### src/rtl/vga_bitmap_writer_pkg.sv
// Shared constants and state encoding for the bitmap write path.
// The display path imports the same package so both sides agree on geometry.
package vga_bitmap_writer_pkg;

    localparam int ROWS          = 64;
    localparam int ROW_BITS      = 64;
    localparam int BYTES_PER_ROW = ROW_BITS / 8;
    localparam int ADDR_W        = 6;

    // Encoding is fixed so the display side can decode the state if it needs to.
    typedef enum logic [1:0] {
        IDLE      = 2'd0,
        LOAD      = 2'd1,
        WAIT_SWAP = 2'd2
    } state_t;

    // True when the row index is the last row of the frame.
    function automatic logic is_last_row(input logic [ADDR_W-1:0] row);
        return row == ADDR_W'(ROWS - 1);
    endfunction

    // True when the byte index is the last byte of a row.
    function automatic logic is_last_byte(input logic [2:0] cnt);
        return cnt == 3'(BYTES_PER_ROW - 1);
    endfunction

endpackage

### src/rtl/vga_bitmap_writer_row_packer.sv
// Packs accepted bytes MSB-first into a 64-bit row and flags each completed row.
// row_full is registered, so it lines up with the row_data that holds the full row.
module vga_bitmap_writer_row_packer
    import vga_bitmap_writer_pkg::*;
(
    input  logic                clk,
    input  logic                rst,
    input  logic                shift,
    input  logic                restart,
    input  logic [7:0]          byte_in,
    output logic [ROW_BITS-1:0] row_data,
    output logic [2:0]          byte_cnt,
    output logic                row_full
);

    logic [ROW_BITS-1:0] sreg;
    logic [2:0]          cnt;
    logic                full;

    // Shift register, byte counter and end-of-row strobe.
    always_ff @(posedge clk) begin
        if (rst) begin
            sreg <= '0;
            cnt  <= '0;
            full <= 1'b0;
        end else begin
            // A restart byte is byte 0 of a new row, so it can never complete one.
            full <= shift && !restart && is_last_byte(cnt);
            if (shift) begin
                sreg <= {sreg[ROW_BITS-9:0], byte_in};
                cnt  <= restart ? 3'd1 : cnt + 3'd1;
            end
        end
    end

    assign row_data = sreg;
    assign byte_cnt = cnt;
    assign row_full = full;

endmodule

### src/rtl/vga_bitmap_writer.sv
// Write side of the double-buffered 64x64 1-bpp bitmap.
// Packs a byte stream into rows, writes them to the back bank, and swaps
// banks only on a vertical-blank pulse once a whole frame has been loaded.
module vga_bitmap_writer
    import vga_bitmap_writer_pkg::*;
(
    input  logic                vga_clk,
    input  logic                rst,
    input  logic [7:0]          Byte_Data,
    input  logic                Byte_Valid,
    input  logic                Byte_Sof,
    output logic                Byte_Ready,
    input  logic                Vblank_Sig,
    output logic                Wr_En,
    output logic                Wr_Bank,
    output logic [ADDR_W-1:0]   Wr_Addr,
    output logic [ROW_BITS-1:0] Wr_Data,
    output logic                Bank_Sel,
    output logic                Frame_Done,
    output logic                Frame_Err
);

    state_t              state;
    state_t              next_state;
    logic                ready;
    logic                accept;
    logic                pack_shift;
    logic                pack_restart;
    logic                row_end;
    logic                err_set;
    logic                swap;
    logic [ADDR_W-1:0]   row;
    logic [ADDR_W-1:0]   wr_addr;
    logic                bank_sel;
    logic                frame_done;
    logic                frame_err;
    logic [2:0]          byte_cnt;
    logic [ROW_BITS-1:0] row_data;
    logic                row_full;

    vga_bitmap_writer_row_packer u_packer (
        .clk      (vga_clk),
        .rst      (rst),
        .shift    (pack_shift),
        .restart  (pack_restart),
        .byte_in  (Byte_Data),
        .row_data (row_data),
        .byte_cnt (byte_cnt),
        .row_full (row_full)
    );

    // State register.
    always_ff @(posedge vga_clk) begin
        if (rst) begin
            state <= IDLE;
        end else begin
            state <= next_state;
        end
    end

    // Next-state decode, handshake and per-cycle control strobes.
    always_comb begin
        next_state   = state;
        ready        = 1'b0;
        accept       = 1'b0;
        pack_shift   = 1'b0;
        pack_restart = 1'b0;
        row_end      = 1'b0;
        err_set      = 1'b0;
        swap         = 1'b0;

        // Holding ready low in WAIT_SWAP makes the source keep its byte.
        ready  = !rst && ((state == IDLE) || (state == LOAD));
        accept = Byte_Valid && ready;

        case (state)
            IDLE: begin
                if (accept) begin
                    if (Byte_Sof) begin
                        pack_shift   = 1'b1;
                        pack_restart = 1'b1;
                        next_state   = LOAD;
                    end else begin
                        // Bytes outside a frame are dropped and flagged.
                        err_set = 1'b1;
                    end
                end
            end
            LOAD: begin
                if (accept) begin
                    pack_shift = 1'b1;
                    if (Byte_Sof) begin
                        // Resync: restart the frame in the same back bank.
                        pack_restart = 1'b1;
                        err_set      = 1'b1;
                    end else if (is_last_byte(byte_cnt)) begin
                        row_end = 1'b1;
                        if (is_last_row(row)) begin
                            next_state = WAIT_SWAP;
                        end
                    end
                end
                // Vblank is deliberately ignored here, including on the
                // cycle that completes row 63.
            end
            WAIT_SWAP: begin
                if (Vblank_Sig) begin
                    swap       = 1'b1;
                    next_state = IDLE;
                end
            end
            default: begin
                next_state = IDLE;
            end
        endcase
    end

    // Row counter and the address latched for the outgoing row write.
    always_ff @(posedge vga_clk) begin
        if (rst) begin
            row     <= '0;
            wr_addr <= '0;
        end else if (pack_restart) begin
            row <= '0;
        end else if (row_end) begin
            wr_addr <= row;
            row     <= row + 1'b1;
        end
    end

    // Bank select and the one-cycle status pulses.
    always_ff @(posedge vga_clk) begin
        if (rst) begin
            bank_sel   <= 1'b0;
            frame_done <= 1'b0;
            frame_err  <= 1'b0;
        end else begin
            frame_done <= swap;
            frame_err  <= err_set;
            if (swap) begin
                bank_sel <= ~bank_sel;
            end
        end
    end

    assign Byte_Ready = ready;
    assign Wr_En      = row_full;
    assign Wr_Addr    = wr_addr;
    assign Wr_Data    = row_data;
    assign Wr_Bank    = ~bank_sel;
    assign Bank_Sel   = bank_sel;
    assign Frame_Done = frame_done;
    assign Frame_Err  = frame_err;

endmodule

### config.mk
export PLATFORM = asap7
export DESIGN_NAME = vga_bitmap_writer
export DESIGN_NICKNAME = d
export VERILOG_FILES = /design/src/rtl/vga_bitmap_writer_pkg.sv /design/src/rtl/vga_bitmap_writer_row_packer.sv /design/src/rtl/vga_bitmap_writer.sv
export SDC_FILE = /design/constraint.sdc
export NUM_CORES = 1
export LEC_CHECK = 0
export BUFFER_PORTS_ARGS = -buffer_cell BUFx2_ASAP7_75t_R
export CAP_MARGIN = 20
export CORE_UTILIZATION = 45
export CORNER = TC
export CTS_BUF_LIST = BUFx4_ASAP7_75t_R
export CTS_CLUSTER_SIZE = 16
export DETAILED_ROUTE_END_ITERATION = 7
export GPL_ROUTABILITY_DRIVEN = 0
export MAX_ROUTING_LAYER = M5
export PLACE_DENSITY = 0.69
export SLEW_MARGIN = 20
export SYNTH_ARGS = -nofsm -noshare
export SYNTH_HDL_FRONTEND = slang
export SYNTH_SLANG_ARGS = --single-unit
### constraint.sdc
# times in ps, capacitances in fF
create_clock -name vga_clk -period 263 [get_ports vga_clk]
set_input_delay 26.3 -clock vga_clk [delete_from_list [all_inputs] [get_ports vga_clk]]
set_output_delay 26.3 -clock vga_clk [all_outputs]
set_load 1 [all_outputs]
### asap7_excerpts/config.mk
# Some lines of asap7/config.mk
# A value set with ?= is a default, which the design's own settings replace.
export DONT_USE_CELLS          = *x1p*_ASAP7* *xp*_ASAP7*
export DONT_USE_CELLS          += SDF* ICG*
export MIN_ROUTING_LAYER       ?= M2
export MIN_CLK_ROUTING_LAYER   ?= M4
export MAX_ROUTING_LAYER       ?= M7
### asap7_excerpts/tech.lef
# Some lines of asap7/lef/asap7_tech_1x_201209.lef
LAYER M2
  TYPE ROUTING ;
  DIRECTION HORIZONTAL ;
  WIDTH 0.018 ;
  PITCH 0.045 0.036 ;
END M2
LAYER M3
  TYPE ROUTING ;
  DIRECTION VERTICAL ;
  PITCH 0.036 ;
  WIDTH 0.018 ;
END M3
LAYER M4
  TYPE ROUTING ;
  DIRECTION HORIZONTAL ;
  PITCH 0.048 ;
  WIDTH 0.024 ;
END M4
LAYER M5
  TYPE ROUTING ;
  DIRECTION VERTICAL ;
  PITCH 0.048 ;
  WIDTH 0.024 ;
END M5
LAYER M6
  TYPE ROUTING ;
  DIRECTION HORIZONTAL ;
  PITCH 0.064 ;
  WIDTH 0.032 ;
END M6
LAYER M7
  TYPE ROUTING ;
  DIRECTION VERTICAL ;
  PITCH 0.064 ;
  WIDTH 0.032 ;
  TYPE ROUTING ;
  DIRECTION VERTICAL ;
END M7
# Some lines of asap7/lef/asap7sc7p5t_28_R_1x_220121a.lef
SITE asap7sc7p5t
  CLASS CORE ;
  SIZE 0.054 BY 0.270 ;
END asap7sc7p5t
### asap7_excerpts/setRC.tcl
# Some lines of asap7/setRC.tcl
# kohm/um and fF/um, for estimates until the routed wires are extracted.
set_layer_rc -layer M2 -resistance 4.62311E-02 -capacitance 1.84542E-01
set_layer_rc -layer M3 -resistance 3.63251E-02 -capacitance 1.53955E-01
set_layer_rc -layer M4 -resistance 2.03083E-02 -capacitance 1.89434E-01
set_layer_rc -layer M5 -resistance 1.93005E-02 -capacitance 1.71593E-01
set_layer_rc -layer M6 -resistance 1.18619E-02 -capacitance 1.76146E-01
set_layer_rc -layer M7 -resistance 1.25311E-02 -capacitance 1.47030E-01
set_wire_rc -signal -resistance 3.23151E-02 -capacitance 1.73323E-01
set_wire_rc -clock -resistance 5.13971E-02 -capacitance 1.44549E-01
### asap7_excerpts/cells.lib
/* Parts of the Liberty data used for synthesis and timing (excerpt, values as in the source). It
   holds, for a selection of cell families, the type with the most instances after synthesis of the
   first run. Some cells of the worst setup path after synthesis of the first run are included.
   Delay tables are given for some arcs of that path, cut to the rows and columns near its slews and
   loads. The other tables are samples, cut to their first index points. Units and nominal
   conditions, the same in each file, are given once. Other cells, attributes and tables are
   omitted. */
/* asap7/lib/NLDM/asap7sc7p5t_INVBUF_RVT_TT_nldm_220122.lib.gz */
library (asap7sc7p5t_INVBUF_RVT_TT_nldm_211120) {
  delay_model : table_lookup;
  capacitive_load_unit (1,ff);
  leakage_power_unit : "1pW";
  time_unit : "1ps";
  voltage_unit : "1V";
  nom_temperature : 25;
  nom_voltage : 0.7;
  operating_conditions (PVT_0P7V_25C) {
    process : 1;
    temperature : 25;
    voltage : 0.7;
  }
  lu_table_template (delay_template_7x7_x1) {
    variable_1 : input_net_transition;
    variable_2 : total_output_net_capacitance;
  }
  cell (BUFx12f_ASAP7_75t_R) {
    area : 0.26244;
    pin (Y) {
      direction : output;
      function : "A";
      timing () {
        related_pin : "A";
        timing_sense : positive_unate;
        timing_type : combinational;
        cell_fall (delay_template_7x7_x1) {
          index_1 ("5, 10, 20, 40");
          index_2 ("5.76, 11.52");
          values ( \
            "16.2531, 18.6136", \
            "18.1214, 20.4883", \
            "21.6225, 23.9807", \
            "27.5888, 30.0249" \
          );
        }
      }
    }
    pin (A) {
      direction : input;
      capacitance : 2.34288;
    }
  }
  cell (INVx1_ASAP7_75t_R) {
    area : 0.04374;
    leakage_power () {
      value : 51.1588;
    }
    pin (Y) {
      direction : output;
      function : "!A";
    }
    pin (A) {
      direction : input;
      capacitance : 0.619928;
    }
  }
}
/* asap7/lib/NLDM/asap7sc7p5t_OA_RVT_TT_nldm_211120.lib.gz */
library (asap7sc7p5t_OA_RVT_TT_nldm_211120) {
  cell (OA211x2_ASAP7_75t_R) {
    area : 0.11664;
    leakage_power () {
      value : 158.446;
    }
    pin (Y) {
      direction : output;
      function : "(A1 * B * C) + (A2 * B * C)";
    }
    pin (A1) {
      direction : input;
      capacitance : 0.488092;
    }
    pin (A2) {
      direction : input;
      capacitance : 0.516908;
    }
    pin (B) {
      direction : input;
      capacitance : 0.393812;
    }
    pin (C) {
      direction : input;
      capacitance : 0.404454;
    }
  }
}
/* asap7/lib/NLDM/asap7sc7p5t_SEQ_RVT_TT_nldm_220123.lib */
library (asap7sc7p5t_SEQ_RVT_TT_nldm_220123) {
  lu_table_template (delay_template_7x7) {
    variable_1 : input_net_transition;
    variable_2 : total_output_net_capacitance;
  }
  power_lut_template (passive_power_template_7x1) {
    variable_1 : input_transition_time;
  }
  cell (DFFHQNx1_ASAP7_75t_R) {
    area : 0.2916;
    leakage_power () {
      value : 229.737;
    }
    pin (QN) {
      direction : output;
      function : "IQN";
      timing () {
        related_pin : "CLK";
        timing_sense : non_unate;
        timing_type : rising_edge;
        cell_fall (delay_template_7x7) {
          index_1 ("5, 10");
          index_2 ("1.44, 2.88");
          values ( \
            "50.6291, 58.9449", \
            "52.3665, 60.6831" \
          );
        }
      }
    }
    pin (CLK) {
      direction : input;
      capacitance : 0.474736;
      internal_power () {
        when : "(!D * !QN)";
        fall_power (passive_power_template_7x1) {
          index_1 ("5, 10, 20");
          values ( \
            "0.573837, 0.570405, 0.564506" \
          );
        }
      }
    }
    pin (D) {
      direction : input;
      capacitance : 0.558822;
    }
    ff (IQN,IQNN) {
      clocked_on : "CLK";
      next_state : "!D";
    }
  }
}
/* asap7/lib/NLDM/asap7sc7p5t_SIMPLE_RVT_TT_nldm_211120.lib.gz */
library (asap7sc7p5t_SIMPLE_RVT_TT_nldm_211120) {
  lu_table_template (delay_template_7x7_x1) {
    variable_1 : input_net_transition;
    variable_2 : total_output_net_capacitance;
  }
  cell (AND3x2_ASAP7_75t_R) {
    area : 0.10206;
    pin (Y) {
      direction : output;
      function : "(A * B * C)";
      timing () {
        related_pin : "C";
        timing_sense : positive_unate;
        timing_type : combinational;
        cell_rise (delay_template_7x7_x1) {
          index_1 ("5, 10, 20");
          index_2 ("1.44, 2.88");
          values ( \
            "28.4728, 32.6831", \
            "29.4697, 33.7003", \
            "31.2282, 35.4503" \
          );
        }
      }
    }
    pin (A) {
      direction : input;
      capacitance : 0.590458;
    }
    pin (B) {
      direction : input;
      capacitance : 0.550805;
    }
    pin (C) {
      direction : input;
      capacitance : 0.584114;
    }
  }
  cell (NAND2x1_ASAP7_75t_R) {
    area : 0.08748;
    leakage_power () {
      value : 91.2355;
    }
    pin (Y) {
      direction : output;
      function : "(!A) + (!B)";
    }
    pin (A) {
      direction : input;
      capacitance : 0.990183;
    }
    pin (B) {
      direction : input;
      capacitance : 0.990331;
    }
  }
  cell (OR3x1_ASAP7_75t_R) {
    area : 0.08748;
    pin (Y) {
      direction : output;
      function : "(A) + (B) + (C)";
      timing () {
        related_pin : "B";
        timing_sense : positive_unate;
        timing_type : combinational;
        cell_fall (delay_template_7x7_x1) {
          index_1 ("20, 40");
          index_2 ("0.72, 1.44, 2.88");
          values ( \
            "30.9661, 34.5532, 40.4876", \
            "35.4464, 39.0772, 45.0603" \
          );
        }
      }
    }
    pin (A) {
      direction : input;
      capacitance : 0.591509;
    }
    pin (B) {
      direction : input;
      capacitance : 0.553062;
    }
    pin (C) {
      direction : input;
      capacitance : 0.553348;
    }
  }
}
After elaboration in Yosys (flattened, before gate mapping) --
Index checks and enable logic that the tools add are counted.
Cells by class: multiplexer cells 23, reductions and logical operators 12, equality and inequality tests 11, add/sub/neg operators 2, bitwise operators 2
Operators with widths (count):
- $mux 2 | 7
- $mux 1 | 12
- $ne 2x2->1 const B | 5
- $reduce_and 7->1 | 1
- $add 6x1->6 const B | 1
- $eq 6x6->1 const B | 1
- $pmux 2 s3 | 1
- $logic_and 1x1->1 | 4
- $ne 2x1->1 const B | 2
- $pmux 1 s2 | 2
- $reduce_or 2->1 | 2
- $add 3x1->3 const B | 1
- $eq 3x3->1 const B | 1
- $mux 3 | 1
- $eq 2x1->1 const B | 1
- $eq 2x2->1 const B | 1
- $logic_not 1->1 | 2
- $logic_not 2->1 | 1
- $not 1->1 | 2
- $reduce_and 2->1 | 1
- $logic_or 1x1->1 | 1
Word-level totals: input bits 13, word-level logic and storage cells 59, register bits 85, output and inout port bits 76

Depth between registers and ports, before layout --
Gate-level depths: netlist of the first run.
word-level depth 9, mapped depth 6, mapped depth without buffers 5

Cells and area by module --
From an unflattened synthesis of the first run, not the netlist that was laid out.
Unflattened totals: cell total of the unflattened synthesis 390, area total of the unflattened synthesis 50.811 sq um
By module, submodules not included:
- vga_bitmap_writer_row_packer | area an instance 38.914 sq um, sequential area each 19.829 sq um, cells each 299, instances 1
- vga_bitmap_writer | area an instance 11.897 sq um, sequential area each 4.957 sq um, cells each 91, instances 1

Worst setup path before layout of the first run --
No wires, ideal clock.
kind flip-flop to flip-flop, start reg u_packer.cnt[0] (netlist: u_packer.byte_cnt[0]), end reg row[5], clock period less this slack 254.0 ps, arrival 233.9 ps, stages on the path, launching flop included 7, path slack 9.0 ps, setup time 20.2 ps, data required time 242.8 ps, path buffers 2, path through DFFHQNx1 > OR3x1 > OR5x1 > BUFx6f > BUFx12f > OAI21x1 > AND3x2
Between the ends: longest elaborated chain between the ends 5
RTL lines:
- start: declaration | line vga_bitmap_writer_row_packer.sv:17 | logic [2:0] cnt;
- start signal: assignment | line vga_bitmap_writer_row_packer.sv:31 | cnt <= restart ? 3'd1 : cnt + 3'd1;
- $eq 3x3->1 | line vga_bitmap_writer_pkg.sv:24 | return cnt == 3'(BYTES_PER_ROW - 1);
- $mux 1 | line vga_bitmap_writer.sv:96 | end else if (is_last_byte(byte_cnt)) begin
- $mux 1 | line vga_bitmap_writer.sv:92 | if (Byte_Sof) begin
- $mux 1 | line vga_bitmap_writer.sv:90 | if (accept) begin
- $mux 1 | line vga_bitmap_writer.sv:76 | case (state)
- end signal: assignment | line vga_bitmap_writer.sv:127 | row <= row + 1'b1;
- end: declaration | line vga_bitmap_writer.sv:32 | logic [ADDR_W-1:0] row;
Every way passes these cells. A chain may end at the register's enable or synchronous reset.

Worst setup path in the final report of the first run --
start reg u_packer.cnt[1] (netlist: u_packer.byte_cnt[1]), end reg row[3]
Same word-level chain as after synthesis.

Cells and area after synthesis of the first run, for the excerpt's cell types --
Instances and area:
- DFFHQNx1 | count 85, total area 24.786 sq um
- INVx1 | count 83, total area 3.630 sq um
- OA211x2 | count 75, total area 8.748 sq um
- NAND2x1 | count 63, total area 5.511 sq um
- OR3x1 | count 7, total area 0.612 sq um
- AND3x2 | count 2, total area 0.204 sq um
- BUFx12f | count 1, total area 0.262 sq um
- types not in the excerpt (18) | count 65, total area 6.328 sq um
- total | count 381, total area 50.082 sq um

Slew, load and delay along the worst setup path after synthesis of the first run --
No wires, ideal clock.
Start of the path: kind flip-flop to flip-flop, clock arrival at the launching flip-flop 0.0 ps
Arcs:
- DFFHQNx1 | pins CLK->QN, edges rise->fall, input transition 0.0 ps, output load 2.87 fF, cell delay 57.1 ps, output arrival 57.1 ps
- OR3x1 | pins B->Y, edges fall->fall, input transition 34.9 ps, output load 2.01 fF, cell delay 40.3 ps, output arrival 97.4 ps
- OR5x1 | pins E->Y, edges fall->fall, input transition 20.9 ps, output load 1.20 fF, cell delay 51.6 ps, output arrival 149.0 ps
- BUFx6f | pins A->Y, edges fall->fall, input transition 20.1 ps, output load 8.26 fF, cell delay 25.1 ps, output arrival 174.2 ps
- BUFx12f | pins A->Y, edges fall->fall, input transition 14.2 ps, output load 7.42 fF, cell delay 20.3 ps, output arrival 194.4 ps
- OAI21x1 | pins A2->Y, edges fall->rise, input transition 9.7 ps, output load 0.58 fF, cell delay 11.1 ps, output arrival 205.5 ps
- AND3x2 | pins C->Y, edges rise->rise, input transition 18.6 ps, output load 0.56 fF, cell delay 28.4 ps, output arrival 233.9 ps
End of the path: arrival 233.9 ps, data required time 242.8 ps, path slack 9.0 ps

==> impl_metrics.json, run 1 <==
{
  "synth_area_leaders": "DFFHQNx1 (49%), OA211x2 (17%), NAND2x1 (11%)",
  "path_max_fanout": 11,
  "m2_length_um": 376,
  "grt-ovfl-total": 0,
  "vdd_drop_max_uv": 3935,
  "rows": 38,
  "postPlaceCellArea_um2": 58.47,
  "area_growth_pct": 20.20,
  "clockBufferDepth": 2,
  "boundaryPins": 89,
  "max_freq_mhz": 3958,
  "ctsRootBufferMaster": "BUFx4",
  "final_area_um2": 60.20,
  "cp-startpoint": "u_packer.byte_cnt[1]$_SDFFE_PP0P_",
  "holdCritPathClass": "primary input to flip-flop",
  "drv_slew": 0,
  "die_w_um": 12.55,
  "crit_path_cell_trace": "OR3x1 > OR5x2 > BUFx6f > OAI21x1 > AND3x2",
  "power.leakage_nw": 58.71,
  "route.m4.wl_um": 78,
  "drive_above_1_share_pct": 48.03,
  "n_fill_cell": 588,
  "clk_latency_ps": 64,
  "fin_hold_ws_ps": 13.37,
  "cp-end-kind": "flip-flop",
  "period_share_pct": 96.07,
  "cts_sinks": 85,
  "maxCapViolations": 0,
  "diodes": 0,
  "fin_skew_ps": 3.838,
  "die_y_um": 12.55,
  "syn_avg_cell_area_um2": 0.1314,
  "cp-start-kind": "flip-flop",
  "syn_area_um2": 50.08,
  "synth_cell_types": 25,
  "maxUsedRoutingLayer": "M5",
  "synthesis.nets": 394,
  "crit_type": "flip-flop to flip-flop",
  "powerDensity_nw_per_um2": 11720,
  "grt.total_usage_pct": 8.946,
  "setup_ws_ps": 10.33,
  "cts.htree.levels": 3,
  "final_common_cell": "BUFx2",
  "die_area_um2": 157.5,
  "hp-start": "Byte_Sof",
  "fin_crit_ps": 252.7,
  "dpl_worst_slack_ps": 5.205,
  "routed_wl_um": 863,
  "slowest_delay_ps": 73,
  "rsz0062_at_grt": "no",
  "syn_inst": 381,
  "outcome": "completed",
  "drt_iter0_drc": 107,
  "crit_arrival_ps": 304,
  "initial_core_util_pct": 46.59,
  "cts_buffers": 9,
  "vias": 3404,
  "drc_errors": 0,
  "finalHoldViolations": 0,
  "nets": 491,
  "worst_pin_slew_ps": 84.18,
  "grt_pass1_vias": 3234,
  "yosys_register_bits": 85,
  "wl_m3_um": 373,
  "slowest_stage": "OR5x2",
  "grt_max_degree": 77,
  "cts_setup_buffers": 0,
  "yosysWarnings": 1,
  "portBuffers": 88,
  "slew_headroom_pct": 73.69,
  "avgViaCountPerCell": 6.089,
  "synth_largest_area_cell": "DFFHQNx1",
  "clk_pin_slew_ps": 25,
  "cts_tree": "built",
  "finalSetupViolations": 0,
  "core_area_um2": 107.5,
  "timing.rr.start": "u_packer.byte_cnt[1]$_SDFFE_PP0P_",
  "fin_setup_tns_ps": 0,
  "hpwl_um": 616.2,
  "yosys.area.top_type_share_pct": 49.49,
  "drtAntennaViolNets": 0,
  "utilization_pct": 56.01,
  "required_ps": 314,
  "wl_per_cell_um": 1.544,
  "seq_area_frac_synth_pct": 49.49,
  "firstDrtPassIters": 2,
  "grt_pass1_wl_mm": 1.437,
  "layout_common_cells": "BUFx2 (93), DFFHQNx1 (85), INVx1 (82)"
}
==> final cells by class <==
cell class / instances / area [um2] / area share (%)
Multi-Input combinational cell: 188 / 19.48 / 32.36
Timing Repair Buffer: 110 / 8.617 / 14.31
Sequential cell: 85 / 24.79 / 41.17
Tap cell: 76 / 2.216 / 3.681
Inverter: 84 / 3.747 / 6.224
Clock inverter: 7 / 0.4374 / 0.7266
Clock buffer: 9 / 0.9185 / 1.526
==> per-layer routing <==
metal  global-route usage [%]  vias up
M7                          -        -
M6                          -        0
M5                      2.686        0
M4                      3.346       51
M3                      11.86      174
M2                      16.15     1759
M1                          -     1420
==> flip-flops by register name, indices dropped and copies added (netlist names) <==
| name | flops |
|---|---|
| Bank_Sel | 1 |
| Frame_Done | 1 |
| Frame_Err | 1 |
| Wr_Addr | 6 |
| row | 6 |
| state | 2 |
| u_packer.byte_cnt | 3 |
| u_packer.row_data | 64 |
| u_packer.row_full | 1 |
==> power breakdown <==
group	internal, mW	switching [mW]
Clock	0.0693	0.129
Combinational	0.0470	0.0444
Sequential	0.404	0.0114
==> synthesized netlist by cell type <==
master    count
INVx5         1
OR2x2        10
OAI21x1       6
BUFx2        20
AND3x1        3
XNOR2x1       1
NAND2x1      63
DFFHQNx1     85
OR3x1         7
OA33x2        1
INVx1        83
BUFx3         1
XOR2x2        1
OA211x2      75
OR5x1         2
OA21x2        6
AND2x2        6
AND3x2        2
NOR2x1        1
AOI21x1       1
BUFx6f        2
XNOR2x2       1
OR4x1         1
AO211x2       1
BUFx12f       1
==> worst max-delay path: cells and delay by family (launching register included) <==
| kind | cells | cell delay [ps] |
|---|---|---|
| simple gates | 3 | 136 |
| flops | 1 | 58 |
| buf+inv | 1 | 32 |
| compound gates | 1 | 14 |
==> what timing repair did <==
item | 4_1_cts | 5_1_grt
hold buffers | 4 | 1
resized for setup | 0 | 1
hold endpoints to repair | 2 | 1
endpoints found under the setup margin | 0 | 2
==> logic make-up after synthesis <==
kind of cell | share of synthesized area, %
AO/OA/AOI/OAI | 21.08
buffers and inverters | 11.64
XOR/XNOR | 0.9898
flip-flops | 49.49
AND/OR/NAND/NOR | 16.80
==> worst paths after layout <==
kind	slack [ps]	cells after the start	to
setup reg to reg	10	5	row[3]$_SDFFE_PP0P_
hold reg to reg	68	2	u_packer.byte_cnt[2]$_SDFFE_PP0P_
setup / recovery	10	5	row[3]$_SDFFE_PP0P_
hold / removal	13	3	Frame_Err$_SDFF_PP0_
==> per-stage QoR <==
step,cells,power [mW]
finish,559,0.7057
global route,559,0.7298
CTS,558,0.7110
detailed placement,538,0.5235
global placement,538,0.5224
floorplan,381,0.4938
Note: power is estimated with default switching activity, not from simulation.
==> inputs of run 2 (changes only) <==
--- a/config.mk
+++ b/config.mk
@@ -5,6 +5,8 @@
 export SDC_FILE = /design/constraint.sdc
 export NUM_CORES = 1
 export LEC_CHECK = 0
+export ABC_AREA = 1
+export ABC_CLOCK_PERIOD_IN_PS = 263
 export BUFFER_PORTS_ARGS = -buffer_cell BUFx2_ASAP7_75t_R
 export CAP_MARGIN = 20
 export CORE_UTILIZATION = 45
@@ -14,7 +16,7 @@
 export DETAILED_ROUTE_END_ITERATION = 7
 export GPL_ROUTABILITY_DRIVEN = 0
 export MAX_ROUTING_LAYER = M5
-export PLACE_DENSITY = 0.69
+export PLACE_DENSITY = 0.77
 export SLEW_MARGIN = 20
 export SYNTH_ARGS = -nofsm -noshare
 export SYNTH_HDL_FRONTEND = slang
==> impl_metrics.json, run 2 <==
{
  "outcome": "completed",
  "drc_errors": 0,
  "drive_above_1_share_pct": 27.04,
  "cts.htree.levels": 3,
  "routed_wl_um": 902,
  "slowest_delay_ps": 64,
  "nets": 548,
  "fin_crit_ps": 246.4,
  "yosysWarnings": 1,
  "layout_common_cells": "BUFx2 (106), INVx1 (99), DFFHQNx1 (85)",
  "fin_skew_ps": 3.699,
  "synth_area_leaders": "DFFHQNx1 (44%), AOI21x1 (17%), OAI21x1 (15%)",
  "crit_arrival_ps": 297,
  "grt-ovfl-total": 0,
  "utilization_pct": 54.33,
  "ctsRootBufferMaster": "BUFx4",
  "core_area_um2": 123.7,
  "clockBufferDepth": 2,
  "clk_pin_slew_ps": 25,
  "vdd_drop_max_uv": 4943,
  "cts_sinks": 85,
  "drtAntennaViolNets": 0,
  "required_ps": 313,
  "drt_iter0_drc": 77,
  "ys.flop_type": "DFFHQNx1",
  "finalHoldViolations": 0,
  "area_growth_pct": 18.14,
  "cts_buffers": 9,
  "avgViaCountPerCell": 5.768,
  "synth_comb_area_leader": "compound AO/OA/AOI/OAI gates",
  "maxCapViolations": 0,
  "post-synth-top-count-cell": "INVx1",
  "slowest_stage": "DFFHQNx1",
  "syn_avg_cell_area_um2": 0.1314,
  "ys_top_cells_by_count": "INVx1 (99), DFFHQNx1 (85), AOI21x1 (83)",
  "synth_cell_types": 23,
  "period_share_pct": 93.69,
  "die_area_um2": 175.4,
  "synthArstFlopShare_pct": 0,
  "synth_largest_area_cell": "DFFHQNx1",
  "initial_core_util_pct": 45.99,
  "crit_family": "compound AO/OA/AOI/OAI gates",
  "crit_path_cell_trace": "AND3x4 > OA21x2 > BUFx10 > OAI21x1 > AOI21x1",
  "power.leakage_nw": 59.37,
  "max_freq_mhz": 4058,
  "vias": 3588,
  "synthesis.nets": 446,
  "finalSetupViolations": 0,
  "path_max_fanout": 38,
  "wl_per_cell_um": 1.450,
  "cts-resized-gates": 0,
  "synth_xor_area_share_pct": 0.8455,
  "seq_area_frac_synth_pct": 43.56,
  "syn_inst": 433,
  "powerDensity_nw_per_um2": 11050,
  "synthSimpleGateAreaFrac_pct": 7.584,
  "fin_setup_tns_ps": 0,
  "cp-start-kind": "flip-flop",
  "holdCritPathClass": "primary input to flip-flop",
  "boundaryPins": 89,
  "clk_latency_ps": 64,
  "grt.total_usage_pct": 8.746,
  "crit_type": "flip-flop to flip-flop",
  "die_y_um": 13.25,
  "worst_pin_slew_ps": 250.3,
  "rsz0062_at_grt": "no",
  "multi_input_area_um2": 24.44,
  "yosys.area.top_type_share_pct": 43.56,
  "rows": 41,
  "cp-end-kind": "flip-flop",
  "drv_slew": 0,
  "diodes": 0,
  "portBuffers": 88,
  "synthAdderAreaFrac_pct": 0,
  "regArea_um2": 24.79,
  "slew_headroom_pct": 21.78,
  "die_w_um": 13.25,
  "crit_buf_inv": 1,
  "grt_pass1_vias": 3492,
  "grt_pass1_wl_mm": 1.544,
  "yosys_register_bits": 85,
  "fin_hold_ws_ps": 5.509,
  "cts_tree": "built",
  "hpwl_um": 669.3,
  "final_common_cell": "BUFx2",
  "firstDrtPassIters": 4,
  "largest_register_ffs": 64,
  "syn_area_um2": 56.91,
  "n_fill_cell": 632,
  "grt_max_degree": 70,
  "synth_compound_area_share_pct": 34.51
}
==> run 2: cell count changes after synthesis, sizes merged, moves of 10 or more <==
cell	delta
INV	+16
NAND2	-44
OAI21	+66
OR2	-10
AOI21	+82
AO21	+12
NOR2	+14
OA211	-75
==> run 2: metal layers <==
layer / part of all wire (%) / track usage (%) / wire length [um]
M4: 7.8 / 2.923 / 70
M5: 6.5 / 4.149 / 59
M7: 0 / - / 0
M3: 46 / 12.13 / 414
M2: 40 / 14.13 / 357
M6: 0 / - / 0
==> run 2: kinds of logic (layout without fill, tap and decap cells) <==
group,after synthesis,in the layout
compound gates,172,172
buf+inv,127,234
flops,85,85
simple gates,46,46
xor+xnor,3,3
==> run 2: worst paths after layout <==
| kind | from | end | slack (ps) | cells after the start |
|---|---|---|---|---|
| worst max-delay path | state[1]$_SDFFE_PP0P_ | u_packer.row_data[2]$_SDFFE_PP0P_ | 17 | 5 |
| worst min-delay path | rst | Wr_Addr[5]$_SDFFE_PP0P_ | 6 | 3 |
| worst max register to register | state[1]$_SDFFE_PP0P_ | u_packer.row_data[2]$_SDFFE_PP0P_ | 17 | 5 |
| worst min register to register | u_packer.row_data[28]$_SDFFE_PP0P_ | u_packer.row_data[36]$_SDFFE_PP0P_ | 49 | 1 |
==> run 2: timing repair <==
action                     4_1_cts  5_1_grt
hold endpoints to repair        10        0
setup endpoints to repair        0        0
setup buffers                    0        0
hold buffers                    18        0
==> run 2: layout make-up <==
| class | instances | area share [%] |
|---|---|---|
| tap | 82 | 3.557 |
| clock inverter | 5 | 0.9542 |
| multi-input combinational | 221 | 36.35 |
| timing repair buffer | 118 | 14.01 |
| sequential | 85 | 36.87 |
| clock buffer | 11 | 1.670 |
| inverter | 100 | 6.593 |
==> run 2: per-stage QoR <==
step                      area, um2  std cells  total power [mW]  worst slack, ps
after CTS                     67.23        622            0.7498            18.11
after global placement        64.15        588            0.5357            20.73
final                         67.23        622            0.7432            16.58
after floorplan               56.91        433            0.5123            14.88
after global routing          67.23        622            0.7698            6.722
after detailed placement      64.15        588            0.5371            16.82
==> run 2: worst reg2reg max path, stage delays in order, from the launching register on <==
cell      delay, ps
DFFHQNx1         64
AND3x4           34
OA21x2           40
BUFx10           45
OAI21x1          28
AOI21x1          22
==> run 2: power by group <==
part	total (mW)	internal (mW)	switching [mW]
sequential	0.415	0.403	0.0115
combinational	0.110	0.0445	0.0651
clock	0.219	0.0846	0.134
